--- config.mk ---
export PLATFORM = asap7
export DESIGN_NAME = largest_divisible_by_n_flat
export DESIGN_NICKNAME = d
export VERILOG_FILES = /design/src/rtl/largest_divisible_by_n_if.sv /design/src/rtl/largest_divisible_by_n.sv /design/src/flat_wrapper.sv
export SDC_FILE = /design/constraint.sdc
export NUM_CORES = 1
export LEC_CHECK = 0
export ABC_AREA = 1
export BUFFER_PORTS_ARGS = -buffer_cell BUFx2_ASAP7_75t_R
export CORE_MARGIN = 1.2
export CORE_UTILIZATION = 55
export CORNER = BC
export DETAILED_ROUTE_END_ITERATION = 7
export GPL_TIMING_DRIVEN = 1
export PLACE_DENSITY = 0.84
export SYNTH_ARGS = -nofsm -noshare
export SYNTH_HDL_FRONTEND = slang
export SYNTH_SLANG_ARGS = --single-unit
--- constraint.sdc ---
# times in ps, capacitances in fF
create_clock -name Clk -period 860 [get_ports Clk]
set_input_delay 172 -clock Clk [delete_from_list [all_inputs] [get_ports Clk]]
set_output_delay 172 -clock Clk [all_outputs]
set_load 5 [all_outputs]
--- src/rtl/largest_divisible_by_n_if.sv ---
// Control, memory-write and result signals of largest_divisible_by_n.
// The master side drives requests and writes; the slave side returns results and state.
interface largest_divisible_by_n_if #(
  parameter int DATA_W = 8,
  parameter int DEPTH  = 16
);
  localparam int ADDR_W = $clog2(DEPTH);

  logic              Start;
  logic              Ack;
  logic [DATA_W-1:0] Divisor;
  logic              Wr_en;
  logic [ADDR_W-1:0] Wr_addr;
  logic [DATA_W-1:0] Wr_data;
  logic [DATA_W-1:0] Max;
  logic [ADDR_W-1:0] Max_idx;
  logic              Qi;
  logic              Ql;
  logic              Qdiv;
  logic              Qdf;
  logic              Qdnf;

  modport master (
    output Start, Ack, Divisor, Wr_en, Wr_addr, Wr_data,
    input  Max, Max_idx, Qi, Ql, Qdiv, Qdf, Qdnf
  );

  modport slave (
    input  Start, Ack, Divisor, Wr_en, Wr_addr, Wr_data,
    output Max, Max_idx, Qi, Ql, Qdiv, Qdf, Qdnf
  );
endinterface

--- src/rtl/largest_divisible_by_n.sv ---
// Scans a small internal memory for the largest nonzero word divisible by a runtime
// divisor, testing divisibility by repeated subtraction one step per cycle.
module largest_divisible_by_n #(
  parameter int DATA_W = 8,
  parameter int DEPTH  = 16
) (
  input  logic                     Clk,
  input  logic                     Reset,
  largest_divisible_by_n_if.slave  bus
);
  localparam int ADDR_W = $clog2(DEPTH);

  typedef enum logic [2:0] {
    INI       = 3'd0,
    LOAD_X    = 3'd1,
    DIV_N_UPD = 3'd2,
    DONE_F    = 3'd3,
    DONE_NF   = 3'd4
  } state_t;

  state_t            state_reg;
  logic [DATA_W-1:0] mem [DEPTH];
  logic [DATA_W-1:0] d_reg;
  logic [DATA_W-1:0] x_reg;
  logic [DATA_W-1:0] max_reg;
  logic [ADDR_W-1:0] max_idx_reg;
  logic [ADDR_W-1:0] i_reg;
  logic              found_reg;

  logic [DATA_W-1:0] mem_rd;
  logic              last_idx;
  logic              div_hit;

  // Combinational read: each entry gets exactly one compare cycle in LOAD_X.
  assign mem_rd   = mem[i_reg];
  assign last_idx = (i_reg == ADDR_W'(DEPTH - 1));
  assign div_hit  = (x_reg == '0);

  // Memory is only writable while idle; contents survive reset.
  always_ff @(posedge Clk) begin
    if (!Reset && state_reg == INI && bus.Wr_en)
      mem[bus.Wr_addr] <= bus.Wr_data;
  end

  always_ff @(posedge Clk) begin
    if (Reset) begin
      state_reg   <= INI;
      d_reg       <= '0;
      x_reg       <= '0;
      max_reg     <= '0;
      max_idx_reg <= '0;
      i_reg       <= '0;
      found_reg   <= 1'b0;
    end else begin
      case (state_reg)
        INI: begin
          if (bus.Start) begin
            d_reg       <= bus.Divisor;
            max_reg     <= '0;
            max_idx_reg <= '0;
            i_reg       <= '0;
            found_reg   <= 1'b0;
            state_reg   <= (bus.Divisor != '0) ? LOAD_X : DONE_NF;
          end
        end
        LOAD_X: begin
          if (mem_rd > max_reg) begin
            x_reg     <= mem_rd;
            state_reg <= DIV_N_UPD;
          end else if (last_idx) begin
            state_reg <= found_reg ? DONE_F : DONE_NF;
          end else begin
            i_reg <= i_reg + 1'b1;
          end
        end
        DIV_N_UPD: begin
          if (x_reg >= d_reg) begin
            x_reg <= x_reg - d_reg;
          end else begin
            if (div_hit) begin
              max_reg     <= mem_rd;
              max_idx_reg <= i_reg;
              found_reg   <= 1'b1;
            end
            if (last_idx) begin
              state_reg <= (found_reg || div_hit) ? DONE_F : DONE_NF;
            end else begin
              i_reg     <= i_reg + 1'b1;
              state_reg <= LOAD_X;
            end
          end
        end
        DONE_F, DONE_NF: begin
          if (bus.Ack)
            state_reg <= INI;
        end
        default: state_reg <= INI;
      endcase
    end
  end

  assign bus.Max     = max_reg;
  assign bus.Max_idx = max_idx_reg;
  assign bus.Qi      = (state_reg == INI);
  assign bus.Ql      = (state_reg == LOAD_X);
  assign bus.Qdiv    = (state_reg == DIV_N_UPD);
  assign bus.Qdf     = (state_reg == DONE_F);
  assign bus.Qdnf    = (state_reg == DONE_NF);
endmodule

--- src/flat_wrapper.sv ---
// flat-port wrapper written by rule: the top's interface ports become plain ports
module largest_divisible_by_n_flat 
#(
  parameter int DATA_W = 8,
  parameter int DEPTH  = 16
)
  (Clk, Reset, bus_Start, bus_Ack, bus_Divisor, bus_Wr_en, bus_Wr_addr, bus_Wr_data, bus_Max, bus_Max_idx, bus_Qi, bus_Ql, bus_Qdiv, bus_Qdf, bus_Qdnf);
  largest_divisible_by_n_if #(.DATA_W(DATA_W), .DEPTH(DEPTH)) bus_i ();
  input  logic Clk;
  input  logic Reset;
  input wire logic [$bits(bus_i.Start)-1:0] bus_Start;
  input wire logic [$bits(bus_i.Ack)-1:0] bus_Ack;
  input wire logic [$bits(bus_i.Divisor)-1:0] bus_Divisor;
  input wire logic [$bits(bus_i.Wr_en)-1:0] bus_Wr_en;
  input wire logic [$bits(bus_i.Wr_addr)-1:0] bus_Wr_addr;
  input wire logic [$bits(bus_i.Wr_data)-1:0] bus_Wr_data;
  output wire logic [$bits(bus_i.Max)-1:0] bus_Max;
  output wire logic [$bits(bus_i.Max_idx)-1:0] bus_Max_idx;
  output wire logic [$bits(bus_i.Qi)-1:0] bus_Qi;
  output wire logic [$bits(bus_i.Ql)-1:0] bus_Ql;
  output wire logic [$bits(bus_i.Qdiv)-1:0] bus_Qdiv;
  output wire logic [$bits(bus_i.Qdf)-1:0] bus_Qdf;
  output wire logic [$bits(bus_i.Qdnf)-1:0] bus_Qdnf;
  assign bus_i.Start = bus_Start;
  assign bus_i.Ack = bus_Ack;
  assign bus_i.Divisor = bus_Divisor;
  assign bus_i.Wr_en = bus_Wr_en;
  assign bus_i.Wr_addr = bus_Wr_addr;
  assign bus_i.Wr_data = bus_Wr_data;
  assign bus_Max = bus_i.Max;
  assign bus_Max_idx = bus_i.Max_idx;
  assign bus_Qi = bus_i.Qi;
  assign bus_Ql = bus_i.Ql;
  assign bus_Qdiv = bus_i.Qdiv;
  assign bus_Qdf = bus_i.Qdf;
  assign bus_Qdnf = bus_i.Qdnf;
  largest_divisible_by_n #(.DATA_W(DATA_W), .DEPTH(DEPTH)) u_core (.Clk(Clk), .Reset(Reset), .bus(bus_i));
endmodule
==> results.cfg, run 1 <==
[setup_path]
critPathTopFamily = simple AND/OR/NAND/NOR gates
crit_path_end_kind = flop
path_common_cell = NAND2x2
rrSetupSlack_ps = 322
reg2reg_depth = 13
path_buf_inv = 1
cp.required_ps = 911
path_cells = INVx1 > AOI21x1 > AOI21x1 > NAND2x2 > NAND2x2 > XOR2x2 > NOR2x1 > NAND2x2 > NOR3x1 > OAI21x1 > NAND2x2 > AND2x2 > NOR2x1
crit_type = flop to flop
path_max_fanout = 23
arrival_ps = 589
crit_path_top_delay_cell = INVx1
r2r_end = u_core.x_reg[3]
worstSetupStartpointType = flop
cpPeakStageDelay_ps = 132

[synth]
yosysSeqAreaShare = 0.3421
ys_seq_elements = 168
yosysUniqueCellTypes = 35
yosysWarningCount = 1
syn_inst = 1175
ys.flop_type = DFFHQNx1
ys_async_sr_fraction = 0
syn_area_um2 = 143.2
syn_avg_cell_area_um2 = 0.1219
synth_fp_nets = 1202

[floorplanning]
rows = 59
start_util = 0.5586
ios = 42
fp.dieW_um = 18.54
dieArea_um2 = 343.5
core_area_um2 = 256.3
die_h_um = 18.54

[cts]
postCtsSetupBuffers = 0
path_clk_slew_ps = 14
cts_resized = 0
cts-root-buf = BUFx4
cts_buffer_depth = 2
cts.sinks = 168
cts_tree = built
numCtsBuffers = 17
postCtsHoldBufs = 0
htreeDepth = 4
insertion_delay_ps = 65

[drt]
drc = 0
via_per_inst = 7.193
firstDrtPassIters = 4
wl_um = 2671
wl_per_cell_um = 2.055
antenna_left = 0
vias = 9351
dr.first_iter.drc_count = 157

[pwr]
power_density_nw_per_um2 = 13290
p_leak_uw = 0.09245
ir_drop_mv = 6.064

[place]
dp_slack_ps = 340.0
gp_congestion = 0.5624
dp_cells = 1268
port_buffers = 41
dpl_cell_area_um2 = 142.4
dp_hpwl_um = 1803

[run_status]
outcome = completed

[timing]
hold_ws_ps = 44.83
rsz0062_at_grt = no
worstMarginPinSlew_ps = 222.6
finalCritPeriodShare = 0.6253
maxSlewHeadroom = 0.3044
slew_viol_final = 0
worst_slack_ps = 322.2
finClkSkew_ps = 5.898
fin_crit_ps = 537.8
fmax_mhz = 1859
hold_viol_final = 0
tns_ps = 0
setup_viol = 0

[grt]
grtUsageTotal = 0.09552
grt_max_degree = 78
grt_overflow = 0
grt_pass1_wl_um = 4273
grt_pass1_vias = 8554

[final_layout]
area_delta_synth_final_pct = 4.826
design_area_um2 = 150.1
instances_no_fill = 1300
largest_reg_flops = 128
regMostFlops = u_core.mem
drive_gt1_frac = 0.2276
diodes = 0
nets = 1196

[worst_hold_path]
min_to = u_core.mem[3][3]
hp-class = flop to flop
hold_depth = 2
hp-start = u_core.mem[3][3]

[run]
cap_violations = 0
[metrics by stage]
step                  util  total power (µW)
CTS                 0.5855              1990
floorplan                -              1640
finish              0.5855              1995
global route        0.5855              2059
detailed placement  0.5555              1695
global placement    0.5555              1686
[layout by cell type (no fill, tap or decap), drive strengths merged]
cell	n
AND2	64
AND3	15
AO21	109
AOI21	85
AOI211	2
AOI22	1
AOI221	1
BUF	63
CKINVDC	9
DFFHQN	168
FA	2
INV	138
NAND2	174
NAND3	9
NOR2	139
NOR3	5
OA21	84
OA211	9
OA22	1
OAI21	86
OR2	1
OR4	3
OR5	2
XNOR2	2
XOR2	10
[cell type report]
cell class | count | area (µm²)
well taps | 118 | 3.441
inverters | 135 | 6.109
clock buffers | 20 | 4.316
flip-flops and latches | 168 | 49.00
multi-input cells | 804 | 80.61
repair buffers | 43 | 3.222
clock inverters | 12 | 3.397
fillers | 1286 | 106.2
[tightest hold or removal path, cell delays in order (launching register included)]
cell      delay [ps]
DFFHQNx1          38
NAND2x1            7
OA21x2            11
[layer usage]
metal	vias to the layer above	wire length, µm	global-route usage
M2	5148	1046	0.2251
M1	3751	-	-
M6	0	0	0
M3	413	1343	0.1967
M4	39	251	0.02743
M5	0	29	0.01407
M7	-	0	0
[worst max-delay path by stage]
stage / cells after the start / to
2_1_floorplan: 8 / u_core.mem[11][3]
3_3_place_gp: 14 / u_core.x_reg[3]
3_5_place_dp: 14 / u_core.x_reg[3]
4_1_cts: 14 / u_core.x_reg[3]
5_1_grt: 14 / u_core.x_reg[3]
6_report: 13 / u_core.x_reg[3]
[synthesized netlist by cell type (4+ instances only)]
library cell	n	area [µm²]
BUFx3	6	0.5249
OA21x2	84	8.573
NOR2x2	8	1.166
NOR2x1	131	11.46
OA211x2	9	1.050
NOR3x1	5	0.8019
BUFx12f	8	2.100
BUFx2	38	2.770
AOI21x1	85	9.914
AO21x1	109	9.535
BUFx6f	9	1.312
XOR2x2	10	1.604
AND2x2	61	5.336
AND3x1	15	1.312
BUFx4f	4	0.4666
NAND2x2	9	1.312
INVx1	130	5.686
NAND2x1	165	14.43
DFFHQNx1	168	48.99
OAI21x1	86	10.03
NAND3x1	9	1.443
[logic make-up after synthesis]
kind of cell | share of synthesized area
AOI/OAI and AO/OA | 0.2790
xor gates and xnor gates | 0.01344
adders and majority gates | 0.002851
buffers and inverters | 0.09490
DFF | 0.3421
and+or+nand+nor | 0.2677
[power breakdown]
part / switching, µW / leakage, µW / internal (µW)
Sequential: 99.2 / 0.0248 / 496
Clock: 142 / 0.00557 / 158
Combinational: 624 / 0.0621 / 475
No activity file was read; power rests on OpenSTA's default activity.
==> run 2, diff against run 1 <==
- PLACE_DENSITY: 0.84 -> 0.87
- clock period: 860 -> 440 ps (I/O delays scaled with it)
==> run 2 against run 1 <==
Net effect:
- critical path type unchanged
- utilization shrank 0.16 points
- non-clock buffer count grew 6
- global-route usage is 0.20 points lower
- highest routed layer unchanged
- hold slack got worse by 11 ps
- sequential share of layout area grew 0.089 points
- flip-flop and latch count unchanged
- design area down 0.27%
==> results.cfg, run 2 (synthesized netlist as in run 1, its figures left out) <==
[timing]
hold_viol_final = 0
tns_ps = 0
fin_crit_ps = 389.5
worstMarginPinSlew_ps = 138.3
fmax_mhz = 2568
worst_slack_ps = 50.54
setup_viol = 0
finalCritPeriodShare = 0.8851
maxSlewHeadroom = 0.5678
rsz0062_at_grt = no
slew_viol_final = 0
finClkSkew_ps = 7.023

[grt]
grt_pass1_wl_um = 4195
grt_pass1_vias = 8460
grtUsageTotal = 0.09351
grt_max_degree = 63
grt_overflow = 0

[final_layout]
largest_reg_flops = 128
nets = 1202
design_area_um2 = 149.7
area_delta_synth_final_pct = 4.542
post-route-util = 0.5839
diodes = 0
layout_common_cells = DFFHQNx1, NAND2x1, NOR2x1, INVx1, AO21x1
regMostFlops = u_core.mem
drive_gt1_frac = 0.2315
instances_no_fill = 1306
final_common_cell = DFFHQNx1

[pwr]
power_density_nw_per_um2 = 25640
p_leak_uw = 0.09311
ir_drop_mv = 12.20

[drt]
antenna_left = 0
via_per_inst = 7.170
vias = 9364
wl_um = 2601
drc = 0
dr.first_iter.drc_count = 163
wl_per_cell_um = 1.992
firstDrtPassIters = 4

[setup_path]
path_cells = BUFx6f > BUFx6f > AND2x2 > AOI211x1 > OAI21x1 > NOR2x1 > NOR2x2 > NOR2x1 > INVx1 > NAND2x1 > NOR3x1 > OAI21x1 > NAND2x2 > AND2x2 > NOR2x1
path_common_cell = NOR2x1
cp.required_ps = 494
path_max_fanout = 44
crit_path_end_kind = flop
crit_path_top_delay_cell = DFFHQNx2
cpPeakStageDelay_ps = 55
arrival_ps = 443
crit_type = flop to flop
worstSetupStartpointType = flop

[cts]
cts-root-buf = BUFx4
numCtsBuffers = 17
cts_resized = 0
cts.sinks = 168
path_clk_slew_ps = 15
insertion_delay_ps = 67
postCtsSetupBuffers = 0
cts_tree = built
cts_buffer_depth = 2
postCtsHoldBufs = 0
htreeDepth = 4

[floorplanning]
fp.dieW_um = 18.54
ios = 42
start_util = 0.5586
rows = 59
dieArea_um2 = 343.5
core_area_um2 = 256.3
die_h_um = 18.54

[place]
port_buffers = 41
dp_cells = 1274
dp_hpwl_um = 1816
gp_congestion = 0.5708
dpl_cell_area_um2 = 143.1
dp_slack_ps = 60.58

[run_status]
outcome = completed

[run]
cap_violations = 0

[worst_hold_path]
hp-class = input port to flop
[run 2: cell count changes in the layout (fill, tap and decap cells not counted), sizes merged]
cell     change
INV          +5
BUF          +5
CKINVDC      -4
[run 2: path summary, 6_finish.rpt]
| check | startpoint | end | slack (ps) | depth (start not counted) |
|---|---|---|---|---|
| worst max-delay path | flop | u_core.x_reg[7] | 51 | 15 |
| worst min-delay path | Reset | u_core.x_reg[0] | 34 | 2 |
| worst max register to register | flop | u_core.x_reg[7] | 51 | 15 |
| worst min register to register | u_core.mem[2][1] | u_core.mem[2][1] | 45 | 2 |
[run 2: per-layer routing]
layer  track usage  up-vias  routed length, µm
M1               -     3763                  -
M2          0.2330     5071               1055
M3          0.1849      494               1251
M4         0.01938       36                256
M5         0.01748        0                 38
M6               0        0                  0
M7               0        -                  0
[run 2: power breakdown]
part | internal (µW) | total (µW) | switching (µW)
logic | 895 | 2130 | 1240
registers | 970 | 1140 | 174
clock network | 282 | 560 | 277
total | 2150 | 3840 | 1690
[run 2: final cells by class]
type / instances / area (µm²)
inverters: 135 / 6.109
fillers: 1249 / 106.7
clock buffers: 19 / 3.922
multi-input cells: 804 / 80.61
flip-flops and latches: 168 / 49.00
well taps: 118 / 3.441
repair buffers: 49 / 3.980
clock inverters: 13 / 2.624
[run 2: through the flow]
step           power, µW  hold WS (ps)
3_5_place_dp        3283         44.51
3_3_place_gp        3261         44.60
2_1_floorplan       3205         43.30
6_report            3838         34.30
4_1_cts             3835         33.35
5_1_grt             3961         31.09
[run 2: critical path, delay by kind of cell (launching register included)]
family | cells | cell delay, ps
buffers and inverters | 3 | 71
and+or+nand+nor | 9 | 167
AOI/OAI and AO/OA | 3 | 62
DFF | 1 | 55
==> run 3, diff against run 2 <==
- ABC_AREA: 1 -> default
- CELL_PAD_IN_SITES_DETAIL_PLACEMENT: default -> 0
- CELL_PAD_IN_SITES_GLOBAL_PLACEMENT: default -> 1
- CORE_UTILIZATION: 55 -> 45
- PLACE_DENSITY: 0.87 -> 0.88
==> run 3 against run 2 <==
Net effect:
- synthesized cell count down 18%
- utilization is 9.4 points lower
- critical path depth down 4
- clock power decreased by 3%
- power decreased by 16%
- combinational power decreased by 33%
- worst setup slack gained 20 ps
- via count is 12% lower
- largest cell class unchanged
- largest power group unchanged
- highest routed layer unchanged
==> results.cfg, run 3 <==
[final_layout]
layout_common_cells = AO21x1, DFFHQNx1, NOR2x1, AND2x2, INVx1
largest_reg_flops = 128
final_common_cell = AO21x1
drive_gt1_frac = 0.2647
nets = 986
instances_no_fill = 1091
regMostFlops = u_core.mem
area_delta_synth_final_pct = 5.943
diodes = 0
post-route-util = 0.4899

[pwr]
power_density_nw_per_um2 = 24630
ir_drop_mv = 9.319
p_leak_uw = 0.08069

[place]
port_buffers = 41
dp_cells = 1060
dp_hpwl_um = 1607
gp_congestion = 0.5378

[timing]
finClkSkew_ps = 6.202
fin_crit_ps = 369.7
slew_viol_final = 0
maxSlewHeadroom = 0.5890
hold_viol_final = 0
fmax_mhz = 2705
worstMarginPinSlew_ps = 131.5
rsz0062_at_grt = no
setup_viol = 0
tns_ps = 0
finalCritPeriodShare = 0.8403

[cts]
htreeDepth = 4
numCtsBuffers = 17
postCtsSetupBuffers = 0
cts_buffer_depth = 2
postCtsHoldBufs = 0
cts_tree = built
cts_resized = 0
path_clk_slew_ps = 17
insertion_delay_ps = 66
cts.sinks = 168
cts-root-buf = BUFx4

[run_status]
outcome = completed

[floorplanning]
rows = 60
fp.dieW_um = 18.96
ios = 42
start_util = 0.4625
die_h_um = 18.96
dieArea_um2 = 359.4
core_area_um2 = 266.8

[drt]
firstDrtPassIters = 4
dr.first_iter.drc_count = 187
vias = 8278
drc = 0
via_per_inst = 7.588
wl_um = 2414
antenna_left = 0
wl_per_cell_um = 2.213

[synth]
ys_async_sr_fraction = 0
yosysUniqueCellTypes = 45
syn_area_um2 = 123.4
synth_fp_nets = 985
ys.flop_type = DFFHQNx1
yosys-top-cells-area = DFFHQNx1, AO21x1, NOR2x1
netlist.area_leader.share = 0.3970
syn_avg_cell_area_um2 = 0.1288
synth.most_common_cell = AO21x1
yosysWarningCount = 1
ys_seq_elements = 168
synth_top_area_cell = DFFHQNx1
yosysSeqAreaShare = 0.3970
synth_commonest_cells = AO21x1, DFFHQNx1, NOR2x1
syn_inst = 958

[setup_path]
path_max_fanout = 64
arrival_ps = 420
worstSetupStartpointType = flop
crit_type = flop to flop
path_buf_inv = 1
cpPeakStageDelay_ps = 46
critPathTopFamily = compound AO/OA/AOI/OAI gates
crit_path_end_kind = flop
path_common_cell = OA211x2
crit_path_top_delay_cell = BUFx3
path_cells = BUFx3 > AND2x2 > AO21x1 > AOI22x1 > AO32x2 > OA22x2 > AND4x1 > NAND3x1 > OA211x2 > OA211x2 > AOI211x1
cp.required_ps = 490

[grt]
grt_overflow = 0
grtUsageTotal = 0.07986
grt_pass1_vias = 7246
grt_pass1_wl_um = 3753
grt_max_degree = 65

[worst_hold_path]
hp-class = input port to flop

[run]
cap_violations = 0
-- run 3: changes by cell type after synthesis, sizes merged, moves of 13 or more --
| cell | delta |
|---|---|
| OA211 | +16 |
| OA21 | -69 |
| AO221 | +13 |
| NAND2 | -147 |
| AND2 | +35 |
| INV | -86 |
| OR3 | +24 |
| OAI21 | -81 |
| AOI21 | -79 |
| AO21 | +100 |
| AO22 | +17 |
-- run 3: cell families after synthesis --
| logic type | share of synthesized area |
|---|---|
| AO/OA/AOI/OAI | 0.2760 |
| AND/OR/NAND/NOR | 0.2355 |
| flip-flops | 0.3970 |
| buffers and inverters | 0.06664 |
| XOR/XNOR | 0.01300 |
| adder cells (fa/ha/maj) | 0.01182 |
-- run 3: layout make-up --
cell class                      instances  area, µm²
Fill cell                            1280      136.1
Multi-Input combinational cell        677      66.18
Sequential cell                       168      48.99
Clock buffer                           21      4.155
Tap cell                              120      3.499
Timing Repair Buffer                   46      3.485
Clock inverter                         10      2.245
Inverter                               49      2.172
-- run 3: worst register-to-register path: cells and delay by family, from the launching register on --
family	cells	stage delay, ps
compound gates	7	175
simple gates	3	93
buf+inv	1	46
flops	1	42
-- run 3: metrics by stage --
stage	hold WS, ps	worst slack, ps	cell area, µm²	total power [µW]
after floorplan	45.48	94.67	123.4	2607
after global placement	46.86	77.26	124.3	2689
after detailed placement	47.15	74.98	124.3	2693
after CTS	42.91	75.50	130.7	3222
after global routing	39.70	60.82	130.7	3316
final	42.17	70.26	130.7	3220
-- run 3: worst paths after layout --
kind	end	startpoint	depth (start not counted)	slack (ps)
worst max register to register	u_core.x_reg[2]	flop	11	70
worst min-delay path	u_core.d_reg[3]	bus_Divisor[3]	2	42
worst max-delay path	u_core.x_reg[2]	flop	11	70
worst min register to register	u_core.mem[11][2]	u_core.mem[11][2]	2	48
-- run 3: per-layer routing --
layer | up-vias | track usage | wire [µm]
M1 | 3294 | - | -
M2 | 4590 | 0.1961 | 1035
M3 | 357 | 0.1587 | 1163
M4 | 37 | 0.01993 | 181
M5 | 0 | 0.01362 | 34
M6 | 0 | 0 | 0
M7 | - | 0 | 0
-- run 3: power breakdown --
part	internal [µW]	switching (µW)
combinational	799	635
clock	283	258
sequential	1050	192
total	2130	1080
